<file path="config.mk">
export PLATFORM = asap7
export DESIGN_NAME = clk_domain_rst_seq
export DESIGN_NICKNAME = d
export VERILOG_FILES = /design/src/rtl/clk_rst_pkg.sv /design/src/rtl/sync_ff.sv /design/src/rtl/clk_domain_rst_seq.sv
export SDC_FILE = /design/constraint.sdc
export NUM_CORES = 1
export LEC_CHECK = 0
export BUFFER_PORTS_ARGS = -buffer_cell BUFx4_ASAP7_75t_R
export CORE_MARGIN = 1
export CORE_UTILIZATION = 45
export CORNER = TC
export CTS_CLUSTER_DIAMETER = 15
export CTS_CLUSTER_SIZE = 8
export DETAILED_ROUTE_END_ITERATION = 10
export PLACE_DENSITY = 0.68
export SETUP_SLACK_MARGIN = 10.0
export SLEW_MARGIN = 40
export SYNTH_ARGS = -nofsm -noshare
export SYNTH_HDL_FRONTEND = slang
export SYNTH_SLANG_ARGS = --single-unit
</file>
<file path="constraint.sdc">
# times in ps, capacitances in fF
create_clock -name clk -period 350 [get_ports clk]
set_input_delay 35 -clock clk [delete_from_list [all_inputs] [get_ports clk]]
set_output_delay 35 -clock clk [all_outputs]
set_load 10 [all_outputs]
</file>
<file path="src/rtl/clk_rst_pkg.sv">
// Shared definitions for the divided-clock reset/start-up sequencer.
package clk_rst_pkg;

  localparam int STATE_W = 3;

  // Encodings are exposed on seq_state for debug/CSR readback, so they are fixed.
  typedef enum logic [STATE_W-1:0] {
    ST_RST       = 3'd0,
    ST_WAIT_LOCK = 3'd1,
    ST_HOLD      = 3'd2,
    ST_RUN       = 3'd3,
    ST_SLEEP     = 3'd4
  } seq_state_e;

  localparam int DEF_SYNC_STAGES = 2;
  localparam int DEF_HOLD_CYCLES = 16;
  localparam int DEF_CNT_W       = 8;

endpackage

</file>
<file path="src/rtl/sync_ff.sv">
// Multi-flop synchronizer: 1-bit, parameterized depth, async active-high clear to 0.
module sync_ff
  import clk_rst_pkg::*;
#(
  parameter int DEPTH = DEF_SYNC_STAGES
) (
  input  logic clk,
  input  logic clr,
  input  logic d,
  output logic q
);

  logic [DEPTH-1:0] stage_reg;

  genvar gi;
  for (gi = 0; gi < DEPTH; gi++) begin : g_stage
    if (gi == 0) begin : g_first
      // First flop samples the asynchronous input.
      always_ff @(posedge clk or posedge clr) begin
        if (clr) stage_reg[0] <= 1'b0;
        else     stage_reg[0] <= d;
      end
    end else begin : g_rest
      // Following flops give metastability time to resolve.
      always_ff @(posedge clk or posedge clr) begin
        if (clr) stage_reg[gi] <= 1'b0;
        else     stage_reg[gi] <= stage_reg[gi-1];
      end
    end
  end

  assign q = stage_reg[DEPTH-1];

endmodule

</file>
<file path="src/rtl/clk_domain_rst_seq.sv">
// Reset/start-up sequencer for the divided processor clock domain.
// Releases the core from reset a fixed number of cycles after PLL lock,
// offers a four-phase sleep handshake and re-sequences on lock loss.
module clk_domain_rst_seq
  import clk_rst_pkg::*;
#(
  parameter int SYNC_STAGES = DEF_SYNC_STAGES,
  parameter int HOLD_CYCLES = DEF_HOLD_CYCLES,
  parameter int CNT_W       = DEF_CNT_W
) (
  input  logic               clk,
  input  logic               reset,
  input  logic               pll_lock,
  input  logic               sleep_req,
  output logic               core_rst,
  output logic               core_clk_en,
  output logic               sleep_ack,
  output logic [STATE_W-1:0] seq_state
);

  // Reject parameter sets that cannot work at elaboration time.
  if (SYNC_STAGES < 2) begin : g_bad_sync_stages
    $error("clk_domain_rst_seq: SYNC_STAGES must be >= 2");
  end
  if (HOLD_CYCLES < 1) begin : g_bad_hold_cycles
    $error("clk_domain_rst_seq: HOLD_CYCLES must be >= 1");
  end
  if ((64'd1 << CNT_W) <= 64'(HOLD_CYCLES)) begin : g_bad_cnt_w
    $error("clk_domain_rst_seq: CNT_W too narrow for HOLD_CYCLES");
  end

  localparam logic [CNT_W-1:0] CNT_LAST = CNT_W'(HOLD_CYCLES - 1);

  logic             rst_s;
  logic             lock_s;
  seq_state_e       state_reg, state_next;
  logic [CNT_W-1:0] cnt_reg, cnt_next;
  logic             core_rst_reg, core_clk_en_reg, sleep_ack_reg;

  // Reset release: a constant 1 shifts in once reset deasserts.
  sync_ff #(.DEPTH(SYNC_STAGES)) u_rst_sync (
    .clk (clk),
    .clr (reset),
    .d   (1'b1),
    .q   (rst_s)
  );

  // PLL lock flag brought into the clk domain.
  sync_ff #(.DEPTH(SYNC_STAGES)) u_lock_sync (
    .clk (clk),
    .clr (reset),
    .d   (pll_lock),
    .q   (lock_s)
  );

  // Next-state and hold-counter logic; lock loss always has top priority.
  always_comb begin
    state_next = state_reg;
    cnt_next   = '0;
    case (state_reg)
      ST_RST: begin
        if (rst_s) state_next = ST_WAIT_LOCK;
      end
      ST_WAIT_LOCK: begin
        if (lock_s) state_next = ST_HOLD;
      end
      ST_HOLD: begin
        if (!lock_s)                 state_next = ST_WAIT_LOCK;
        else if (cnt_reg == CNT_LAST) state_next = ST_RUN;
        else                          cnt_next   = cnt_reg + CNT_W'(1);
      end
      ST_RUN: begin
        if (!lock_s)        state_next = ST_WAIT_LOCK;
        else if (sleep_req) state_next = ST_SLEEP;
      end
      ST_SLEEP: begin
        if (!lock_s)         state_next = ST_WAIT_LOCK;
        else if (!sleep_req) state_next = ST_RUN;
      end
      default: state_next = ST_RST;
    endcase
  end

  // State, counter and outputs; outputs decode the next state so they move with it.
  always_ff @(posedge clk or posedge reset) begin
    if (reset) begin
      state_reg       <= ST_RST;
      cnt_reg         <= '0;
      core_rst_reg    <= 1'b1;
      core_clk_en_reg <= 1'b0;
      sleep_ack_reg   <= 1'b0;
    end else begin
      state_reg       <= state_next;
      cnt_reg         <= cnt_next;
      core_rst_reg    <= !((state_next == ST_RUN) || (state_next == ST_SLEEP));
      core_clk_en_reg <= (state_next == ST_RUN);
      sleep_ack_reg   <= (state_next == ST_SLEEP);
    end
  end

  assign core_rst    = core_rst_reg;
  assign core_clk_en = core_clk_en_reg;
  assign sleep_ack   = sleep_ack_reg;
  assign seq_state   = state_reg;

endmodule
</file>
## After elaboration in Yosys (flattened, before gate mapping)

Cells that the tools add are included.

| word-level totals | value |
|---|---|
| register bits after elaboration | 18 |
| latch bits | 0 |
| bits in writable memories | 0 |
| memory bits (read-only) | 0 |
| input port bits | 4 |
| logic and storage cells | 32 |
| memories kept | 0 |

| cells by class | value |
|---|---|
| $add $sub $neg | 1 |
| $mul | 0 |
| divide/modulo/power cells | 0 |
| order comparisons | 0 |
| eq/ne operators | 7 |
| shift-type cells | 0 |
| muxes and demuxes | 12 |
| bitwise gates (word level) | 0 |
| reductions and logical operators | 3 |

Operator list:

| cell | number |
|---|---|
| 3-bit 2-to-1 mux | 8 |
| 8-bit 2-to-1 mux | 3 |
| 3-bit case mux with 5 select lines | 1 |
| 3-bit by 2-bit equality test with 1-bit output (second input constant) | 3 |
| 8-bit by 1-bit adder with 8-bit output (second input constant) | 1 |
| 8-bit by 4-bit equality test with 1-bit output (second input constant) | 1 |
| 3-bit equality test (second input constant) | 2 |
| 3-bit by 1-bit equality test with 1-bit output (second input constant) | 1 |
| 3-bit logical NOT | 1 |
| 1-bit logical NOT | 1 |
| 1-bit logical OR | 1 |

## Longest topological paths before layout

Gate-level depths: netlist (run 1).

| logic depth | value |
|---|---|
| depth in word-level cells | 7 |
| gate-level depth with buffers | 7 |
| depth with buffers taken out | 5 |

## Cells and area by module

From an unflattened synthesis (run 1), not the netlist that was laid out.

| unflattened totals | value |
|---|---|
| cells, all modules | 77 |
| area, all modules | 12.087 um2 |

Modules (own cells, without submodules):

| module | times used | cells each | area each (um2) |
|---|---|---|---|
| clk_domain_rst_seq | 1 | 65 | 10.046 |
| sync_ff | 2 | 6 | 1.021 |

## Least setup slack after synthesis (run 1)

Ideal clock, no wire load.

| path | value |
|---|---|
| path kind | flip-flop to flip-flop |
| from | register cnt_reg[0] |
| to | register cnt_reg[7] |
| setup time | 18.5 ps |
| arrival | 247.5 ps |
| data required time | 331.5 ps |
| setup slack | 84.0 ps |
| cell stages (with the launch flop) | 6 |
| path through | DFFASRHQNx1 OR4x2 OR3x1 OR2x2 XOR2x2 AND2x4 |

| on the way | value |
|---|---|
| cells in the longest elaborated chain, start to end | 4 |
| elaborated cells between the ends (all ways) | 5 |

Ends and longest elaborated chain:

| what | line | source |
|---|---|---|
| start: declaration | clk_domain_rst_seq.sv:37 | `logic [CNT_W-1:0] cnt_reg, cnt_next;` |
| start signal: assignment | clk_domain_rst_seq.sv:94 | `cnt_reg <= cnt_next;` |
| 8-bit by 1-bit adder with 8-bit output or 8-bit by 4-bit equality test with 1-bit output (tied branches) | clk_domain_rst_seq.sv:70, clk_domain_rst_seq.sv:69 |  |
| 8-bit 2-to-1 mux * | clk_domain_rst_seq.sv:69 | `else if (cnt_reg == CNT_LAST) state_next = ST_RUN;` |
| 8-bit 2-to-1 mux * | clk_domain_rst_seq.sv:68 | `if (!lock_s) state_next = ST_WAIT_LOCK;` |
| 8-bit 2-to-1 mux * | clk_domain_rst_seq.sv:60 | `case (state_reg)` |
| net cnt_next[7] | clk_domain_rst_seq.sv:37 |  |

Mark *: on every way through the listed nets, which the timed path passes. The rest lies on a longest branch.

## Worst setup path in the final report (run 1)

Ends and elaborated chain as after synthesis.

==> impl_metrics.ini, run 1 <==
[worst_setup_path]
crit_fanout = 6
r2r-start = cnt_reg[0]
rr_endpoint = cnt_reg[7]
end_kind = flip-flop
slowest_stage = DFFASRHQNx1
critPathLaunch = cnt_reg[0]
critical-path-top-delay-family = simple AND/OR/NAND/NOR gates
crit_path_cell_trace = OR4x2, OR3x1, OR2x2, XOR2x2, AND2x4
worst-setup-path-type = flip-flop to flip-flop
required_ps = 383
start_kind = flip-flop
reg2reg_depth = 5
crit_path_max_incr_delay_ps = 81
worst-endpoint-arrival_ps = 311
cp_num_buf_inv = 0
r2r_setup_slack_ps = 72

[global_routing]
grt_max_degree = 18
grt.overflow.total = 0
grtUsageTotal = 0.0463
grt_pass1_wl_um = 290
grt_pass1_vias = 685

[layout]
num_antenna_cells = 0
largest_reg_flops = 8
fin_nets = 105
drive_gt1_frac = 0.270
area_delta_synth_final_pct = 25.9

[clock_network]
clkLatencyLatePin_ps = 45
cts_num_sinks = 17
root_buffer = BUFx2
cts_buffers = 3
cts_tree = built
h-tree-depth = 1
post-cts-setup-buffer-count = 0
clkTransAtPathRegs_ps = 31
cts_buffer_depth = 2

[timing]
slew_violations = 0
rsz0062_at_grt = no
worstMarginPinSlew_ps = 143
fmax_mhz = 3600
hold_ws_ps = 9.34
fin_skew_ps = 4.62
slew_headroom = 0.552
setup-violations-final = 0
fin_crit_ps = 278
finalCritPeriodShare = 0.793
tns_ps = 0
hold_viol = 0

[placed_design]
placement.io_buffers = 9
dp_hpwl_um = 125
gp_congestion = 0.480

[synthesis]
synthesis.area_um2 = 11.4
yosysWarnings = 1
yosysSeqAreaShare = 0.564
synth_ff_type = DFFASRHQNx1
ys_top_cells_by_area = DFFASRHQNx1, AND3x1, XOR2x2
syn_inst = 72
syn_area_per_cell_um2 = 0.159
synth_most_common_cell = DFFASRHQNx1
ys_top_cells_by_count = DFFASRHQNx1, INVx1, AND3x1, NAND2x1
ys_async_sr_fraction = 1.00
yosysTopAreaCellShare = 0.564
yosysTopAreaCell = DFFASRHQNx1
ys_types = 20
synth_seq_cells = 17

[floorplanning]
placement_rows = 18
die_area_um2 = 49.5
coreArea_um2 = 24.1
die_w_um = 7.04
die_h_um = 7.04
io-pin-count = 10
start_util = 0.473

[hold_path]
min-delay-path-class = input pin to flip-flop
hold_depth = 2
holdPathEnd = u_lock_sync.stage_reg[0]
hp-start = pll_lock

[routing]
antenna_left = 0
drc = 0
routed_via_density = 5.21
wl_um = 166
wire_per_inst_um = 1.22
vias = 708
first_pass_iters = 2
dr.first_iter.drc_count = 14

[pwr]
pwr_density_cell_nw_per_um2 = 12800
power_leakage_nw = 9.35
max-vdd-ir-drop_uv = 7260

[run]
maxCapViolCount = 0

[outcome]
status = complete, no violations
## cells in the final DEF (no fill, tap or decap), types with 3 or more instances in the layout
| cell type | synthesis | layout |
|---|---|---|
| BUFx2 | 1 | 4 |
| XOR2x2 | 4 | 4 |
| OR3x1 | 4 | 4 |
| DFFASRHQNx1 | 17 | 17 |
| OAI21x1 | 4 | 4 |
| TIEHIx1 | 1 | 18 |
| NAND2x1 | 5 | 5 |
| BUFx4 | 0 | 9 |
| AND4x1 | 4 | 4 |
| AND3x1 | 8 | 8 |
| INVx2 | 3 | 3 |
| INVx1 | 9 | 9 |
## worst reg2reg max path, stage by stage (launching register included)
cell and delay (ps):
DFFASRHQNx1 81, OR4x2 62, OR3x1 41, OR2x2 29
XOR2x2 34, AND2x4 18
## report_power, final
part | total [mW] | internal [mW] | switching (mW)
Combinational | 0.0837 | 0.0312 | 0.0525
Clock | 0.0389 | 0.0208 | 0.0181
Sequential | 0.0619 | 0.0521 | 0.00984
## layout make-up
class	count	area [um^2]
Clock buffer	4	0.423
Fill cell	139	9.77
Inverter	12	0.569
Multi-Input combinational cell	39	4.11
Sequential cell	17	6.44
Tap cell	36	1.05
Tie cell	18	0.787
Timing Repair Buffer	10	0.991
## worst max path at each step
stage                             to  slack [ps]  depth (start not counted)
after detailed placement  cnt_reg[7]          75                          5
after global placement    cnt_reg[7]          80                          5
after floorplan           cnt_reg[7]          84                          5
final                     cnt_reg[7]          72                          5
after CTS                 cnt_reg[7]          72                          5
after global routing      cnt_reg[7]          67                          5
## cell families after synthesis
logic type | share of synthesized area
other | 0.00383
AND/OR/NAND/NOR | 0.212
buffers and inverters | 0.0715
flip-flops | 0.564
XOR/XNOR | 0.0562
AO/OA/AOI/OAI | 0.0920
## per-stage QoR
step                std cells  setup WS [ps]  total power, mW  utilization  area [um^2]
global placement          131           80.0            0.146        0.575         13.9
global route              136           67.2            0.191        0.595         14.4
finish                    136           72.4            0.185        0.595         14.4
CTS                       136           72.2            0.185        0.595         14.4
detailed placement        131           75.2            0.147        0.575         13.9
floorplan                  89           84.0            0.133            -         12.2
## metal layers
metal	vias up	routed length, um	track usage
M1	271	-	-
M2	396	67	0.102
M3	33	81	0.0886
M4	8	11	0.0167
M5	0	5	0.0222
M6	0	0	0
M7	-	0	0
## timing repair
item / CTS / global route
hold buffers: 1 / 0
hold endpoints to repair: 1 / 0
gates resized for setup: 0 / 0
Note: power is estimated with default switching activity, not from simulation.
==> run 2: changes to the inputs <==
==> constraint.sdc (replaced) <==
# times in ps, capacitances in fF
create_clock -name clk -period 270 [get_ports clk]
set_input_delay 27 -clock clk [delete_from_list [all_inputs] [get_ports clk]]
set_output_delay 27 -clock clk [all_outputs]
set_load 10 [all_outputs]
==> run 2 against run 1 <==
Against the previous run:
- worst hold slack worse by 5.1 ps
- setup slack worse by 58 ps
- largest power group unchanged
- register-to-register slack got worse by 58 ps
- clock skew down 1.6 ps
- critical path depth unchanged
- sequential power up 28%
- combinational power up 33%
==> impl_metrics.ini, run 2 (same netlist as run 1, synthesis figures left out) <==
[worst_setup_path]
crit_path_max_incr_delay_ps = 73
crit_path_cell_trace = OR4x2, OR3x1, OR2x2, XOR2x2, AND2x4
worst-endpoint-arrival_ps = 286
reg2reg_depth = 5
start_kind = flip-flop
critical-path-top-delay-family = simple AND/OR/NAND/NOR gates
end_kind = flip-flop
rr_endpoint = cnt_reg[7]
crit_fanout = 3
r2r-start = cnt_reg[2]
worst-setup-path-type = flip-flop to flip-flop
r2r_setup_slack_ps = 14
cp_num_buf_inv = 0
slowest_stage = DFFASRHQNx1
required_ps = 301

[timing]
fin_skew_ps = 3.04
fin_crit_ps = 256
slew_violations = 0
rsz0062_at_grt = no
tns_ps = 0
fmax_mhz = 3910
slew_headroom = 0.557
hold_viol = 0
setup-violations-final = 0
finalCritPeriodShare = 0.947
worstMarginPinSlew_ps = 142

[pwr]
power_mw = 0.227
max-vdd-ir-drop_uv = 6160
power_leakage_nw = 9.71
pwr_density_cell_nw_per_um2 = 15700

[clock_network]
cts_buffers = 3
clkTransAtPathRegs_ps = 28
clkLatencyLatePin_ps = 43
cts_buffer_depth = 2
cts_num_sinks = 17
cts_tree = built
cts_resized = 0
h-tree-depth = 1
root_buffer = BUFx2

[global_routing]
grt.overflow.total = 0
grt_pass1_wl_um = 272
grtUsageTotal = 0.0435
grt_max_degree = 18
grt_pass1_vias = 679

[routing]
wl_m2_um = 62
antenna_left = 0
wire_per_inst_um = 1.15
wl_um = 160
first_pass_iters = 2
wl_m4_um = 12
vias = 706
drc = 0
routed_via_density = 5.08
dr.first_iter.drc_count = 11
routed-wl-m3_um = 80

[layout]
drive_gt1_frac = 0.291
largest_reg_flops = 8
num_antenna_cells = 0
final_cell_mix = TIEHIx1, DFFASRHQNx1, INVx1, BUFx4, AND3x1
layout_commonest_cell = TIEHIx1
fin_nets = 108
area_delta_synth_final_pct = 27.1

[hold_path]
min-delay-path-class = input pin to flip-flop
hold_depth = 2
holdPathEnd = u_lock_sync.stage_reg[0]
hp-start = pll_lock

[placed_design]
placement.io_buffers = 9
gp_congestion = 0.473
dp_hpwl_um = 121

[outcome]
status = complete, no violations

[floorplanning]
placement_rows = 18
start_util = 0.473
io-pin-count = 10
die_w_um = 7.04
die_area_um2 = 49.5
coreArea_um2 = 24.1
die_h_um = 7.04

[run]
maxCapViolCount = 0
-- run 2: cell count changes in the layout (fill, tap and decap cells not counted), sizes merged --
cell | previous run | this run
BUF | 14 | 17
-- run 2: where the power goes --
part           total, mW  internal (mW)  switching, mW  leakage (nW)
clock             0.0368         0.0151         0.0217         0.273
combinational      0.111         0.0419         0.0695          6.75
sequential        0.0793         0.0675         0.0118          2.68
total              0.227          0.124          0.103          9.71
-- run 2: worst max-delay path by stage --
stage | cells past startpoint | endpoint | from | slack [ps]
2_1_floorplan | 5 | cnt_reg[7] | cnt_reg[0] | 4
3_3_place_gp | 5 | cnt_reg[7] | cnt_reg[0] | 13
3_5_place_dp | 5 | cnt_reg[7] | cnt_reg[0] | 10
4_1_cts | 5 | cnt_reg[7] | cnt_reg[2] | 15
5_1_grt | 5 | cnt_reg[7] | cnt_reg[2] | 11
6_report | 5 | cnt_reg[7] | cnt_reg[2] | 14
-- run 2: metrics by stage --
| step | setup slack (ps) | cells | hold slack [ps] | utilization | area, um^2 |
|---|---|---|---|---|---|
| 2_1_floorplan | 4.03 | 89 | 16.6 | - | 12.2 |
| 3_3_place_gp | 13.2 | 133 | 39.5 | 0.582 | 14.1 |
| 3_5_place_dp | 10.2 | 133 | 39.6 | 0.582 | 14.1 |
| 4_1_cts | 15.4 | 139 | 3.80 | 0.601 | 14.5 |
| 5_1_grt | 10.6 | 139 | 1.61 | 0.601 | 14.5 |
| 6_report | 14.3 | 139 | 4.22 | 0.601 | 14.5 |
-- run 2: routing by layer --
| metal | vias up | track usage | part of all wire |
|---|---|---|---|
| M6 | 0 | 0 | 0 |
| M7 | - | 0 | 0 |
| M4 | 9 | 0.0142 | 0.075 |
| M5 | 0 | 0.0196 | 0.025 |
| M3 | 33 | 0.0893 | 0.50 |
| M1 | 277 | - | - |
| M2 | 387 | 0.0908 | 0.39 |
-- run 2: cell type report --
| cell class | count | area, um^2 |
|---|---|---|
| inverter | 12 | 0.569 |
| clock buffer | 4 | 0.292 |
| sequential | 17 | 6.44 |
| timing repair buffer | 13 | 1.25 |
| multi-input combinational | 39 | 4.11 |
| fill | 134 | 9.64 |
| tie | 18 | 0.787 |
| tap | 36 | 1.05 |
-- run 2: what timing repair did --
item	4_1_cts	5_1_grt
hold buffers	1	0
setup buffers	1	0
endpoints found under the setup margin	1	0
hold endpoints to repair	1	0
==> run 3: changes to the inputs <==
--- a/config.mk
+++ b/config.mk
@@ -7,12 +7,12 @@
 export LEC_CHECK = 0
 export BUFFER_PORTS_ARGS = -buffer_cell BUFx4_ASAP7_75t_R
 export CORE_MARGIN = 1
-export CORE_UTILIZATION = 45
+export CORE_UTILIZATION = 55
 export CORNER = TC
 export CTS_CLUSTER_DIAMETER = 15
 export CTS_CLUSTER_SIZE = 8
 export DETAILED_ROUTE_END_ITERATION = 10
-export PLACE_DENSITY = 0.68
+export PLACE_DENSITY = 0.79
 export SETUP_SLACK_MARGIN = 10.0
 export SLEW_MARGIN = 40
 export SYNTH_ARGS = -nofsm -noshare
==> run 3 against run 2 <==
Against the previous run:
- flip-flop and latch count unchanged
- fmax rose by 2.1%
- sequential power rose by 0.5%
==> impl_metrics.ini, run 3 (same netlist as run 1, synthesis figures left out) <==
[outcome]
status = complete, no violations

[worst_setup_path]
worst-setup-path-type = flip-flop to flip-flop
worst-endpoint-arrival_ps = 282
required_ps = 301
end_kind = flip-flop
start_kind = flip-flop
reg2reg_depth = 5
crit_fanout = 3
slowest_stage = DFFASRHQNx1
crit_path_cell_trace = OR4x2, OR3x1, OR2x2, XOR2x2, AND2x4
crit_path_max_incr_delay_ps = 69

[pwr]
max-vdd-ir-drop_uv = 5030
pwr_density_cell_nw_per_um2 = 15800
power_leakage_nw = 9.92

[global_routing]
grt.overflow.total = 0
grtUsageTotal = 0.0540
grt_pass1_vias = 696
grt_pass1_wl_um = 290
grt_max_degree = 18

[routing]
top_layer = M5
wl_m2_um = 57
drc = 0
antenna_left = 0
wl_um = 160
routed_via_density = 5.30
dr.first_iter.drc_count = 5
first_pass_iters = 2
wire_per_inst_um = 1.18
wl_m4_um = 13
routed-wl-m3_um = 82
vias = 721

[layout]
fin_nets = 109
drive_gt1_frac = 0.298
num_antenna_cells = 0
largest_reg_flops = 8
layout_commonest_cell = TIEHIx1
final_cell_mix = TIEHIx1, DFFASRHQNx1, INVx1, BUFx4, AND3x1
area_delta_synth_final_pct = 26.8
final_cell_count_no_fill = 136

[floorplanning]
coreArea_um2 = 19.4
io-pin-count = 10
die_w_um = 6.56
die_h_um = 6.56
start_util = 0.590
die_area_um2 = 43.0
placement_rows = 16

[timing]
tns_ps = 0
setup_ws_ps = 19.6
worstMarginPinSlew_ps = 140
setup-violations-final = 0
slew_headroom = 0.564
slew_violations = 0
fin_skew_ps = 3.22
rsz0062_at_grt = no
fmax_mhz = 3990
hold_viol = 0
fin_crit_ps = 250
finalCritPeriodShare = 0.928

[hold_path]
hold_depth = 2
min-delay-path-class = input pin to flip-flop

[clock_network]
clkTransAtPathRegs_ps = 29
h-tree-depth = 1
cts_tree = built
cts_num_sinks = 17
clkLatencyLatePin_ps = 44
root_buffer = BUFx2
cts_buffers = 3
cts_resized = 0
cts_buffer_depth = 2

[placed_design]
place_ws_ps = 17.0
dpl.cell_count = 130
dp_hpwl_um = 126
placement.io_buffers = 9
gp_congestion = 0.478

[run]
maxCapViolCount = 0
==> run 3: worst max-delay path, delay by kind of cell (launching register included) <==
kind	cells	cell delay (ps)
xor+xnor	1	34
flops	1	69
simple gates	4	134
==> run 3: what timing repair did <==
| item | 4_1_cts | 5_1_grt |
|---|---|---|
| setup buffers | 0 | 1 |
| endpoints found under the hold margin | 1 | 0 |
| setup endpoints to repair | 0 | 1 |
| hold buffers | 1 | 0 |
==> run 3: metrics by stage <==
step	power (mW)	cell area [um^2]	utilization	hold slack, ps
detailed placement	0.193	14.0	0.724	39.8
CTS	0.229	14.4	0.743	3.44
floorplan	0.173	12.2	-	16.6
finish	0.229	14.5	0.748	4.14
global placement	0.191	14.0	0.724	39.6
global route	0.236	14.5	0.748	1.95
==> run 3: final cells by class <==
class | instances | area [um^2]
sequential | 17 | 6.44
fill | 97 | 4.88
multi-input combinational | 39 | 4.11
timing repair buffer | 14 | 1.34
tap | 32 | 0.933
tie | 18 | 0.787
inverter | 12 | 0.569
clock buffer | 4 | 0.292
==> run 3: final timing paths <==
| check | start | to | slack [ps] |
|---|---|---|---|
| setup / recovery | cnt_reg[2] | cnt_reg[7] | 20 |
| hold / removal | pll_lock | u_lock_sync.stage_reg[0] | 4 |
| setup reg to reg | cnt_reg[2] | cnt_reg[7] | 20 |
| hold reg to reg | u_rst_sync.stage_reg[0] | u_rst_sync.q | 47 |
| max in group asynchronous | reset | core_rst | 188 |
| min in group asynchronous | reset | cnt_reg[5] | 19 |
==> run 3: metal layers <==
layer	vias up	track usage
M7	-	0
M2	399	0.113
M4	9	0.0228
M1	279	-
M3	34	0.103
M6	0	0
M5	0	0.0284
==> run 3: where the power goes <==
| group | internal [mW] | switching, mW | total [mW] | leakage (nW) |
|---|---|---|---|---|
| combinational | 0.0418 | 0.0697 | 0.112 | 6.96 |
| sequential | 0.0675 | 0.0122 | 0.0797 | 2.68 |
| clock | 0.0151 | 0.0224 | 0.0375 | 0.273 |
